**config.mk**
```make
export PLATFORM = asap7
export DESIGN_NAME = mul_issue_ctrl
export DESIGN_NICKNAME = d
export VERILOG_FILES = /design/src/rtl/mul_issue_ctrl_pkg.sv /design/src/rtl/mul_issue_ctrl_multiplier.sv /design/src/rtl/mul_issue_ctrl.sv
export SDC_FILE = /design/constraint.sdc
export NUM_CORES = 1
export LEC_CHECK = 0
export BUFFER_PORTS_ARGS = -buffer_cell BUFx2_ASAP7_75t_R
export CAP_MARGIN = 20
export CORE_UTILIZATION = 30
export CORNER = WC
export DETAILED_ROUTE_END_ITERATION = 7
export MAX_ROUTING_LAYER = M5
export PLACE_DENSITY = 0.6
export SYNTH_ARGS = -nofsm -noshare
export SYNTH_HDL_FRONTEND = slang
export SYNTH_SLANG_ARGS = --single-unit
```
**constraint.sdc**
```tcl
# times in ps, capacitances in fF
create_clock -name CLK -period 890 [get_ports CLK]
set_input_delay 133.5 -clock CLK [delete_from_list [all_inputs] [get_ports CLK]]
set_output_delay 133.5 -clock CLK [all_outputs]
set_load 1 [all_outputs]
```
**src/rtl/mul_issue_ctrl_pkg.sv**
```systemverilog
// Shared definitions for the multiply issue controller: state encodings,
// datapath width and the default operand hold time.
package mul_issue_ctrl_pkg;

    localparam int DATA_W          = 8;
    localparam int DEFAULT_LATENCY = 3;
    localparam int CNT_W           = 4;

    typedef enum logic [1:0] {
        ST_IDLE   = 2'd0,
        ST_WAIT   = 2'd1,
        ST_FINISH = 2'd2
    } state_t;

endpackage

```
**src/rtl/mul_issue_ctrl_multiplier.sv**
```systemverilog
// 8-bit combinational array multiplier: rows of gated, shifted copies of the
// multiplicand are accumulated; only the low DATA_W bits of the product are kept.
module multiplier
    import mul_issue_ctrl_pkg::*;
(
    input  logic [DATA_W-1:0] a,
    input  logic [DATA_W-1:0] b,
    output logic [DATA_W-1:0] p
);

    logic [DATA_W-1:0] acc;

    // Sum one partial-product row per multiplier bit, truncated to DATA_W bits.
    always_comb begin
        acc = '0;
        for (int i = 0; i < DATA_W; i++) begin
            acc = acc + ((a << i) & {DATA_W{b[i]}});
        end
    end

    assign p = acc;

endmodule

```
**src/rtl/mul_issue_ctrl.sv**
```systemverilog
// Multiply issue controller: latches operands on START, holds them at the
// array multiplier for LATENCY clocks, then captures the product and pulses DONE.
//
//   state  | meaning
//   -------+-----------------------------------------------------------
//   IDLE   | no operation in flight, waiting for START
//   WAIT   | operands held at the multiplier, counter running (BUSY=1)
//   FINISH | product captured into RESULT this cycle (DONE=1); START
//          | here issues the next operation with no idle bubble
module mul_issue_ctrl
    import mul_issue_ctrl_pkg::*;
#(
    parameter int LATENCY = DEFAULT_LATENCY,
    parameter int WIDTH   = DATA_W
) (
    input  logic             CLK,
    input  logic             RESET,
    input  logic             START,
    input  logic [WIDTH-1:0] OPERAND1,
    input  logic [WIDTH-1:0] OPERAND2,
    output logic             BUSY,
    output logic             DONE,
    output logic [WIDTH-1:0] RESULT
);

    // Counter starts at LATENCY-1 so the capture lands exactly LATENCY edges
    // after the accepting edge (LATENCY=1 loads 0 and captures on the next edge).
    localparam logic [CNT_W-1:0] CNT_LOAD = CNT_W'(LATENCY - 1);
    localparam logic [CNT_W-1:0] CNT_ONE  = CNT_W'(1);

    state_t           state_q, state_d;
    logic [CNT_W-1:0] cnt_q, cnt_d;
    logic [WIDTH-1:0] op1_q, op1_d;
    logic [WIDTH-1:0] op2_q, op2_d;
    logic [WIDTH-1:0] result_q, result_d;
    logic [WIDTH-1:0] product;
    logic             accept;

    multiplier u_mult (
        .a (op1_q),
        .b (op2_q),
        .p (product)
    );

    // Next-state, counter, operand and result update logic.
    always_comb begin
        state_d  = state_q;
        cnt_d    = cnt_q;
        op1_d    = op1_q;
        op2_d    = op2_q;
        result_d = result_q;
        accept   = START & ((state_q == ST_IDLE) | (state_q == ST_FINISH));

        case (state_q)
            ST_IDLE, ST_FINISH: begin
                state_d = accept ? ST_WAIT : ST_IDLE;
            end
            ST_WAIT: begin
                if (cnt_q != '0) begin
                    cnt_d = cnt_q - CNT_ONE;
                end else begin
                    result_d = product;
                    state_d  = ST_FINISH;
                end
            end
            default: begin
                state_d = ST_IDLE;
            end
        endcase

        // Operand registers only move on an accepted START, so mid-operation
        // changes on the input ports never reach the multiplier.
        if (accept) begin
            op1_d = OPERAND1;
            op2_d = OPERAND2;
            cnt_d = CNT_LOAD;
        end
    end

    // State and datapath registers with asynchronous clear.
    always_ff @(posedge CLK or posedge RESET) begin
        if (RESET) begin
            state_q  <= ST_IDLE;
            cnt_q    <= '0;
            op1_q    <= '0;
            op2_q    <= '0;
            result_q <= '0;
        end else begin
            state_q  <= state_d;
            cnt_q    <= cnt_d;
            op1_q    <= op1_d;
            op2_q    <= op2_d;
            result_q <= result_d;
        end
    end

    assign BUSY   = (state_q == ST_WAIT);
    assign DONE   = (state_q == ST_FINISH);
    assign RESULT = result_q;

endmodule

```
# [Word level (Yosys, flattened, before mapping)]
# Cells that the tools add are included.
[totals] regBits=30 output_inout_bits=10 input_bits=19 wordCells=40
[op_classes] mux=6 n_bitwise=11 n_eq_ne=3 addsub=8 n_reduce_logical=7
[ops] op="$and A8 B8 Y8" count=8
[ops] op="$add A8 B8 Y8" count=7
[ops] op="$mux W4" count=3
[ops] op="$pmux W2 S2" count=1
[ops] op="$reduce_and A2 Y1" count=2
[ops] op="$reduce_bool A2 Y1" count=2
[ops] op="$reduce_bool A4 Y1" count=1
[ops] op="$sub A4 B1 Y4 const B" count=1
[ops] op="$eq A2 B1 Y1 const B" count=1
[ops] op="$eq A2 B2 Y1 const B" count=1
[ops] op="$logic_not A2 Y1" count=1
[ops] op="$mux W2" count=1
[ops] op="$ne A2 B2 Y1 const B" count=1
[ops] op="$reduce_or A2 Y1" count=1
[ops] op="$and A1 B1 Y1" count=1
[ops] op="$mux W1" count=1
[ops] op="$not A1 Y1" count=1
[ops] op="$or A1 B1 Y1" count=1

# [Logic depth before layout (Yosys ltp)]
# Gate-level depths: netlist (run 1).
[depth] ltp_word=8 ltp_mapped=15 depth_no_buf=14

# [By module]
# A second synthesis (run 1) with hierarchy kept.
[hier_totals] hier_cells=251 hier_area_um2=33.315
[by_module_without_submodules] module="mul_issue_ctrl" seq_area_each_um2=11.372 area_per_inst_um2=21.010 n_inst=1 cells_each=148
[by_module_without_submodules] module="multiplier" seq_area_each_um2=0.000 area_per_inst_um2=12.306 n_inst=1 cells_each=103

# [Worst setup path after synthesis (run 1)]
# OpenSTA, ideal clock, no wires.
[synth_timing] kind="register to register" startpoint="register op1_q[0]" endpoint="register result_q[7], in the netlist RESULT[7]" t_required_ps=855.5 slack_ps=-15.2 setup_ps=34.5 arrival_ps=870.8 synth_period_minus_slack_ps=905.2 path_stages_with_launch=16 n_path_buf=1 path_cell_list="DFFASRHQNx1 -> BUFx2 -> NOR2x1 -> FAx1 -> INVx1 -> FAx1 -> INVx1 -> FAx1 -> OR3x1 -> FAx1 -> XOR2x2 -> XNOR2x2 -> XNOR2x2 -> XNOR2x2 -> NAND3x1 -> AO31x2"
[synth_between] elab_chain_cells=8 word_cells_on_any_way=15 cone_classes="add/sub (7); bitwise (8)"
[synth_rtl] element="start, declared" line_no="mul_issue_ctrl.sv:33" source="logic [WIDTH-1:0] op1_q, op1_d;"
[synth_rtl] element="start signal, assigned" line_no="mul_issue_ctrl.sv:91" source="op1_q <= op1_d;"
[synth_rtl] element="$and A8 B8 Y8" line_no="mul_issue_ctrl_multiplier.sv:17" source="acc = acc + ((a << i) & {DATA_W{b[i]}});"
[synth_rtl] element="$add A8 B8 Y8 (6 in series)" line_no="mul_issue_ctrl_multiplier.sv:17"
[synth_rtl] element="$add A8 B8 Y8 (*)" line_no="mul_issue_ctrl_multiplier.sv:17"
[synth_rtl] element="end signal, assigned" line_no="mul_issue_ctrl.sv:93" source="result_q <= result_d;"
[synth_rtl] element="end, declared" line_no="mul_issue_ctrl.sv:35" source="logic [WIDTH-1:0] result_q, result_d;"
# Every way passes the cells marked *; elsewhere a longest branch is shown, timed or not.
# A chain may end at the register's enable or synchronous reset.

# [Worst setup path in the final report (run 1)]
[layout_timing] startpoint="register op2_q[2]" endpoint="register result_q[7], in the netlist RESULT[7]"
[layout_between] elab_chain_cells=7
[layout_rtl] element="start, declared" line_no="mul_issue_ctrl.sv:34" source="logic [WIDTH-1:0] op2_q, op2_d;"
[layout_rtl] element="start signal, assigned" line_no="mul_issue_ctrl.sv:92" source="op2_q <= op2_d;"
[layout_rtl] element="$and A8 B8 Y8" line_no="mul_issue_ctrl_multiplier.sv:17"
[layout_rtl] element="$add A8 B8 Y8 (6 in series)" line_no="mul_issue_ctrl_multiplier.sv:17"
# No other way between the ends.

==> impl_summary.log, run 1 <==
[metrics] clock tree sinks: 30
[metrics] startpoint of the lowest-slack register-to-register path: op2_q[2]
[metrics] cell count after placement: 360
[metrics] beginning of the worst hold path: START
[metrics] shortest period the worst path allows: 871 ps
[metrics] Layout Nets: between 300 and 400
[metrics] Final Hold Fails: 0
[metrics] maximum net fanout on the critical path: 4
[metrics] DR DRC count: 0
[metrics] number of maximum-capacitance constraint violations: 0
[metrics] final setup violating endpoints: 0
[metrics] actual slew at the worst max-slew pin: roughly 200 ps
[metrics] sum of negative setup slack: 0 ps
[metrics] final antenna diode count: 0
[metrics] average footprint of a synthesized cell: 0.141 µm²
[metrics] Die Height: 12.3 µm
[metrics] final routed wire length divided by cell count: 1.36 µm
[metrics] class of the most critical setup path: reg2reg
[metrics] overall via count from detail_route: 2027
[metrics] fraction of the yosys area taken by sequential cells: 35.8%
[metrics] final cell count without fillers: 380
[metrics] ratio of routed vias to standard cells: 5.33
[metrics] Overflow after GRT: 0
[metrics] Port Buf Inserts: 28
[metrics] Syn Inst Count: 225
[metrics] area added between synthesis and finish: 23.2%
[metrics] required time of the worst setup path: 941 ps
[metrics] antenna viol nets, final: 0
[metrics] count of cells along the worst hold path: 2
[metrics] largest net degree at the start of global routing: 31
[metrics] number of buffers added by the clock tree synthesis step: 5
[metrics] number of buffers on the longest clock path: 2
[metrics] root buffer selected by CTS: BUFx2
[metrics] final RePlAce weighted congestion: 0.566
[metrics] Core Region: 102 µm²
[metrics] Post-CTS Hold Buffers: 0
[metrics] basic-gate share of the synthesized area counting and, or, nand and nor cells: a little over a fifth
[metrics] signal arrival time at the worst endpoint: 922 ps
[metrics] number of max-slew violations in the final report: 0
[metrics] mapped cell area: ~32 µm²
[metrics] final worst path period share: 97.9%
[metrics] slack of the worst reg-to-reg path: 19 ps
[metrics] Synth Register Bits: 30
[metrics] Max-Slew Margin vs Limit: 38.1%
[metrics] Starting Density: 31.0%
[metrics] result of the run: complete, no violations
[metrics] core utilization of the finished layout: a little under two fifths
[metrics] maximum level of the CTS H-tree: 2
[metrics] commonest cells after routing, fill and taps aside: BUFx2, NOR2x1, DFFASRHQNx1, TIEHIx1, INVx1
[metrics] main combinational cell family by area after synthesis: simple AND/OR/NAND/NOR gates
[metrics] Global Route Usage Sum: 5.83%
[metrics] Die Span X: roughly 12 µm
[metrics] hold path endpoint: cnt_q[3]
[metrics] drt first pass iters: 3
[metrics] Reg2Reg Capture Point: RESULT[7]
[metrics] ratio of cells with drive above 1 in the final layout: ~43%
[metrics] crit end category: flip-flop
[metrics] Post-Route WL: between 500 and 600 µm
[metrics] leading cell type in the layout, fill and taps excluded: BUFx2
[metrics] clock-pin slew on the worst setup and hold paths: around 47 ps
[metrics] Die Footprint: 151 µm²
[metrics] XOR/XNOR Fraction of Synth Area: 12.7%
[metrics] path category of the worst min-delay check: in2reg
[metrics] first-pass GRT wire length: 875 µm
[metrics] clock tree from TritonCTS: built
[metrics] post-synthesis compound-gate area fraction: 13.7%
[metrics] row count: 37
[metrics] Max Clk Rate: roughly 1100 MHz
[metrics] count of cells along the worst register-to-register path: 12
[metrics] clock insertion delay at the later pin of the skew report: 76 ps
[metrics] Worst Setup Start Kind: flip-flop
[metrics] worst-case hold slack: 80.1 ps
[metrics] count of cell types in the netlist: 31
[metrics] vias in the first global route: 1945
[metrics] violation count after the first detailed-route iteration: 27
[metrics] Final HPWL DP: 410 µm
[metrics] number of top-level pins: 29
[metrics] yosys synthesis warning count: 1
[metrics] adder-cell share of the synthesized area: around 8.5%
[metrics] maximum clock skew at final layout: 7.27 ps
==> stage by stage <==
step           setup WS, ps  instance area, µm²
2_1_floorplan         0.500                33.1
3_3_place_gp           18.7                37.3
3_5_place_dp           6.28                37.3
4_1_cts                1.62                38.2
5_1_grt               -1.28                39.2
6_report               19.0                39.2
==> per-layer routing <==
layer / GRT usage [%] / wire length [µm] / up-vias
M3: 8.07 / 229 / 69
M7: - / 0 / -
M4: 1.54 / 31 / 14
M1: - / - / 817
M5: 1.18 / 13 / 0
M2: 11.2 / 243 / 1127
M6: - / 0 / 0
==> worst max-delay path, cell delays in order (launching register included) <==
cell	delay, ps
DFFASRHQNx1	120
OR2x2	49
FAx1	92
FAx1	110
FAx1	107
XOR2x2	69
FAx1	28
XOR2x2	58
XNOR2x2	53
XNOR2x2	45
XNOR2x2	55
NAND3x1	28
AO31x2	33
==> how the worst max path moves through the flow <==
stage              from   endpoint  slack (ps)  cells past startpoint
2_1_floorplan  op1_q[0]  RESULT[7]         0.5                     15
3_3_place_gp   op1_q[2]  RESULT[7]          19                     14
3_5_place_dp   op1_q[0]  RESULT[7]           6                     14
4_1_cts        op2_q[4]  RESULT[7]           2                     14
5_1_grt        op2_q[1]  RESULT[7]          -1                     16
6_report       op2_q[2]  RESULT[7]          19                     12
==> state kept, by name, summed over array words and instances (netlist names) <==
| register | flops |
|---|---|
| RESULT | 8 |
| cnt_q | 4 |
| op1_q | 8 |
| op2_q | 8 |
| state_q | 2 |
==> synth_stat cells (all sizes together) <==
library cell | number | area, µm²
INV | 24 | 1.05
AND3 | 5 | 0.437
NOR3 | 1 | 0.160
AOI211 | 2 | 0.350
FA | 10 | 2.04
OR2 | 6 | 0.525
OA21 | 20 | 2.04
NAND3 | 1 | 0.160
OR3 | 7 | 0.612
OR4 | 2 | 0.204
BUF | 14 | 1.28
AOI221 | 1 | 0.204
OA211 | 5 | 0.583
NAND2 | 17 | 1.49
AO21 | 8 | 0.714
DFFASRHQN | 30 | 11.4
TIEHI | 1 | 0.0437
AND4 | 2 | 0.204
NOR2 | 32 | 2.80
AO31 | 1 | 0.233
XOR2 | 5 | 0.816
XNOR2 | 20 | 3.22
OAI21 | 2 | 0.233
AND2 | 4 | 0.350
MAJ | 5 | 0.656
==> cell families after synthesis <==
| kind of cell | count (synthesis) |
|---|---|
| adders and majority gates | 15 |
| AOI/OAI and AO/OA | 39 |
| other | 1 |
| xor gates and xnor gates | 25 |
| and+or+nand+nor | 77 |
| DFF | 30 |
| buffers and inverters | 38 |
==> timing repair <==
item / 4_1_cts / 5_1_grt
resized for setup: 0 / 1
endpoints found under the hold margin: 0 / 0
endpoints found under the setup margin: 0 / 1
setup buffers: 0 / 12
==> area by class of cell <==
cell class	count	area [µm²]
clock buffers	8	0.889
fillers	509	63.3
inverters	24	1.06
multi-input cells	156	18.0
flip-flops and latches	30	11.4
well taps	74	2.16
tie cells	30	1.31
repair buffers	58	4.33
Power of run 1 is not shown: default switching activity piles up to over one toggle a cycle in this logic, so the estimate is an artifact.
==> inputs of run 2 (changes only) <==
Settings changed: CELL_PAD_IN_SITES_DETAIL_PLACEMENT set to 1, CELL_PAD_IN_SITES_GLOBAL_PLACEMENT set to 1, PLACE_DENSITY 0.6 to 0.69.
==> run 2 against run 1 <==
Register-to-register slack improved by 5 ps; cell area decreased by 1.5%; hold slack improved by 2.9 ps; count of clock-buffer cells in the layout decreased by 2; routed wire length increased by 8.5%; sequential share of layout area increased by 0.45 points; critical path type unchanged; largest cell class unchanged; first-iteration DRC count increased by 63%; worst setup slack improved by 5.0 ps; die area unchanged; critical endpoint unchanged; via count increased by 0.89%; global-route usage increased by 0.34 points.
==> impl_summary.log, run 2 (same netlist as run 1, synthesis figures left out) <==
[metrics] result of the run: complete, no violations
[metrics] crit end category: flip-flop
[metrics] Layout Nets: 331
[metrics] number of max-slew violations in the final report: 0
[metrics] clock insertion delay at the later pin of the skew report: ~74 ps
[metrics] leading cell type in the layout, fill and taps excluded: BUFx2
[metrics] signal arrival time at the worst endpoint: about 910 ps
[metrics] Final Hold Fails: 0
[metrics] clock-pin slew on the worst setup and hold paths: 40 ps
[metrics] actual slew at the worst max-slew pin: between 150 and 200 ps
[metrics] final routed wire length divided by cell count: 1.50 µm
[metrics] final antenna diode count: 0
[metrics] Die Span X: between 10 and 15 µm
[metrics] clock tree sinks: 30
[metrics] final RePlAce weighted congestion: 0.595
[metrics] required time of the worst setup path: around 940 ps
[metrics] drt first pass iters: 3
[metrics] root buffer selected by CTS: BUFx2
[metrics] core utilization of the finished layout: 37.6%
[metrics] overall via count from detail_route: between 2000 and 2500
[metrics] final worst path period share: 97.3%
[metrics] Overflow after GRT: 0
[metrics] shortest period the worst path allows: 866 ps
[metrics] Post-Route WL: around 560 µm
[metrics] cell count after placement: 359
[metrics] maximum level of the CTS H-tree: 2
[metrics] class of the most critical setup path: reg2reg
[metrics] count of cells along the worst hold path: 1
[metrics] Core Region: 102 µm²
[metrics] Max Clk Rate: 1150 MHz
[metrics] setup repair after global routing missed its margin: yes
[metrics] Global Route Usage Sum: under 10%
[metrics] Starting Density: 31.0%
[metrics] row count: 37
[metrics] count of cells along the worst register-to-register path: 13
[metrics] number of top-level pins: 29
[metrics] commonest cells after routing, fill and taps aside: BUFx2, NOR2x1, DFFASRHQNx1, TIEHIx1, INVx1
[metrics] final setup violating endpoints: 0
[metrics] Final HPWL DP: 455 µm
[metrics] first-pass GRT wire length: 926 µm
[metrics] path category of the worst min-delay check: reg2reg
[metrics] number of buffers on the longest clock path: 2
[metrics] Worst Setup Start Kind: flip-flop
[metrics] maximum clock skew at final layout: about 8.3 ps
[metrics] largest net degree at the start of global routing: 31
[metrics] antenna viol nets, final: 0
[metrics] number of maximum-capacitance constraint violations: 0
[metrics] Max-Slew Margin vs Limit: 37.5%
[metrics] area added between synthesis and finish: 21.3%
[metrics] ratio of routed vias to standard cells: 5.45
[metrics] final cell count without fillers: 375
[metrics] Die Footprint: 151 µm²
[metrics] Post-CTS Hold Buffers: 0
[metrics] ratio of cells with drive above 1 in the final layout: between 40% and 50%
[metrics] violation count after the first detailed-route iteration: 44
[metrics] Port Buf Inserts: 28
[metrics] DR DRC count: 0
[metrics] vias in the first global route: 2000
[metrics] number of buffers added by the clock tree synthesis step: 5
[metrics] Die Height: 12.3 µm
[metrics] maximum net fanout on the critical path: 4
[metrics] clock tree from TritonCTS: built
run 2: worst max-delay path, stage by stage (launching register included):
cell and delay [ps]:
DFFASRHQNx1 117, OR2x2 50, FAx1 85, FAx1 118, FAx1 84, BUFx3 41
XOR2x2 52, FAx1 28, XOR2x2 56, XNOR2x2 53, XNOR2x2 45, XNOR2x2 56
NAND3x1 21, AO31x2 33
run 2: final cells by class:
type | instances | area [µm²]
Clock buffer | 6 | 0.539
Inverter | 24 | 1.06
Tie cell | 30 | 1.31
Fill cell | 652 | 63.9
Sequential cell | 30 | 11.4
Timing Repair Buffer | 55 | 4.08
Multi-Input combinational cell | 156 | 18.0
Tap cell | 74 | 2.16
run 2: per-stage QoR:
step / instance area [µm²] / setup WS (ps) / TNS [ps] / hold slack (ps)
after floorplan: 33.1 / 0.500 / 0 / 78.5
after global placement: 37.3 / 9.66 / 0 / 83.2
after detailed placement: 37.3 / 9.95 / 0 / 84.8
after CTS: 37.8 / 3.53 / 0 / 82.0
after global routing: 38.6 / -4.37 / -4.37 / 78.3
final: 38.6 / 23.9 / 0 / 83.0
run 2: what timing repair did:
action,in CTS,in global routing
gates resized for setup,0,1
setup endpoints to repair,0,1
setup buffers,0,10
run 2: final timing paths:
check / start / endpoint / slack (ps)
worst min register to register: cnt_q[3] / cnt_q[3] / 83
worst max-delay path: op2_q[1] / RESULT[7] / 24
worst min-delay path: cnt_q[3] / cnt_q[3] / 83
min in group asynchronous: RESET / RESULT[6] / 99
max in group asynchronous: RESET / op1_q[7] / 737
worst max register to register: op2_q[1] / RESULT[7] / 24
run 2: routing by layer:
layer	up-vias	track usage [%]	wire length [µm]
M1	810	-	-
M2	1162	11.0	243
M3	58	9.27	275
M4	15	1.38	27
M5	0	1.46	16
M6	0	-	0
M7	-	-	0
Power of run 2 is left out for the same reason.
==> inputs of run 3 (changes only) <==
Settings changed: RECOVER_POWER set to 25.
==> run 3 against run 2 <==
The flow now finishes with violations (max-slew violations); critical path depth unchanged; fmax stayed put; first-iteration DRC count unchanged; via count stayed put; utilization is essentially flat; final cell count unchanged; non-clock buffer count is the same; cell area is essentially flat; routed wire length stayed put; die area did not move; critical path type unchanged; highest routed layer unchanged.
==> impl_summary.log, run 3 (same netlist as run 1, synthesis figures left out) <==
[metrics] result of the run: finished with violations
[metrics] violations in the final reports: max-slew violations
[metrics] maximum net fanout on the critical path: 4
[metrics] shortest period the worst path allows: roughly 870 ps
[metrics] Die Height: 12.3 µm
[metrics] root buffer selected by CTS: BUFx2
[metrics] Die Footprint: approximately 150 µm²
[metrics] row count: 37
[metrics] largest net degree at the start of global routing: 31
[metrics] CP max stage cell: FAx1
[metrics] cell count after placement: 359
[metrics] antenna viol nets, final: 0
[metrics] Max Clk Rate: 1150 MHz
[metrics] commonest cells after routing, fill and taps aside: BUFx2, NOR2x1, DFFASRHQNx1, TIEHIx1, INVx1
[metrics] setup repair after global routing missed its margin: yes
[metrics] Max-Slew Margin vs Limit: -21.5%
[metrics] Layout Nets: 331
[metrics] violation count after the first detailed-route iteration: 44
[metrics] ratio of routed vias to standard cells: 5.45
[metrics] first-pass GRT wire length: ~900 µm
[metrics] final critical-path setup slack: 23.9 ps
[metrics] maximum clock skew at final layout: 8.29 ps
[metrics] core utilization of the finished layout: 37.6%
[metrics] maximum cell stage delay along the critical path: ~120 ps
[metrics] clock tree sinks: 30
[metrics] number of maximum-capacitance constraint violations: 0
[metrics] Die Span X: approximately 12 µm
[metrics] leading cell type in the layout, fill and taps excluded: BUFx2
[metrics] Global Route Usage Sum: under 10%
[metrics] most common cell type on the critical path: FAx1
[metrics] family with the most delay on the worst path: adder cells
[metrics] final cell count without fillers: approximately 380
[metrics] final setup violating endpoints: 0
[metrics] area added between synthesis and finish: 21.3%
[metrics] DR DRC count: 0
[metrics] Core Region: between 100 and 150 µm²
[metrics] Worst Setup Start Kind: flip-flop
[metrics] number of buffers on the longest clock path: 2
[metrics] clock insertion delay at the later pin of the skew report: 74 ps
[metrics] signal arrival time at the worst endpoint: 915 ps
[metrics] maximum level of the CTS H-tree: 2
[metrics] Port Buf Inserts: 28
[metrics] number of buffers and inverters on the critical path: 1
[metrics] final antenna diode count: 0
[metrics] class of the most critical setup path: reg2reg
[metrics] actual slew at the worst max-slew pin: 389 ps
[metrics] final worst path period share: roughly 97%
[metrics] Starting Density: 31.0%
[metrics] ratio of cells with drive above 1 in the final layout: 41.9%
[metrics] Final HPWL DP: approximately 450 µm
[metrics] worst-case hold slack: 83.0 ps
[metrics] crit end category: flip-flop
[metrics] Post-CTS Hold Buffers: 0
[metrics] Place WS: 9.95 ps
[metrics] vias in the first global route: 2000
[metrics] overall via count from detail_route: 2045
[metrics] Post-Route WL: 562 µm
[metrics] number of top-level pins: 29
[metrics] Final Hold Fails: 0
[metrics] required time of the worst setup path: 939 ps
[metrics] clock tree from TritonCTS: built
[metrics] series of cell instances along the critical path: OR2x2, FAx1, FAx1, FAx1, BUFx3, XOR2x2, FAx1, XOR2x2, XNOR2x2, XNOR2x2, XNOR2x2, NAND3x1, AO31x2
[metrics] Overflow after GRT: 0
[metrics] final routed wire length divided by cell count: 1.50 µm
[metrics] number of max-slew violations in the final report: 31
[metrics] clock-pin slew on the worst setup and hold paths: 40 ps
[metrics] drt first pass iters: 3
[metrics] final RePlAce weighted congestion: 0.595
[metrics] number of buffers added by the clock tree synthesis step: 5
[metrics] path category of the worst min-delay check: reg2reg
## run 3: cell count changes in the layout (fill, tap and decap cells not counted)
cell	before	now
INVx2	1	0
INVx1	23	24
## run 3: metrics by stage
step / TNS [ps] / area [µm²]
after floorplan: 0 / 33.1
after global placement: 0 / 37.3
after detailed placement: 0 / 37.3
after CTS: 0 / 37.8
after global routing: -4.37 / 38.5
final: 0 / 38.5
## run 3: path summary, 6_finish.rpt
check / from / endpoint / slack, ps / depth (start not counted)
worst max-delay path: op2_q[1] / RESULT[7] / 24 / 13
worst min-delay path: cnt_q[3] / cnt_q[3] / 83 / 1
worst max register to register: op2_q[1] / RESULT[7] / 24 / 13
worst min register to register: cnt_q[3] / cnt_q[3] / 83 / 1
max in group asynchronous: RESET / op1_q[7] / 655 / 2
min in group asynchronous: RESET / RESULT[6] / 159 / 2
## run 3: layout make-up
cell class	count	area [µm²]
tie cells	30	1.31
flip-flops and latches	30	11.4
well taps	74	2.16
fillers	650	63.9
multi-input cells	156	18.0
inverters	24	1.05
clock buffers	6	0.539
repair buffers	55	4.08
## run 3: routing by layer
layer  routed length [µm]  track usage (%)
M6                      0                -
M5                     16             1.46
M4                     27             1.38
M3                    275             9.27
M2                    243             11.0
M7                      0                -
## run 3: timing repair
item	4_1_cts	5_1_grt
resized for setup	0	1
setup buffers	0	10
endpoints found under the setup margin	0	1
Power of run 3 is left out for the same reason.
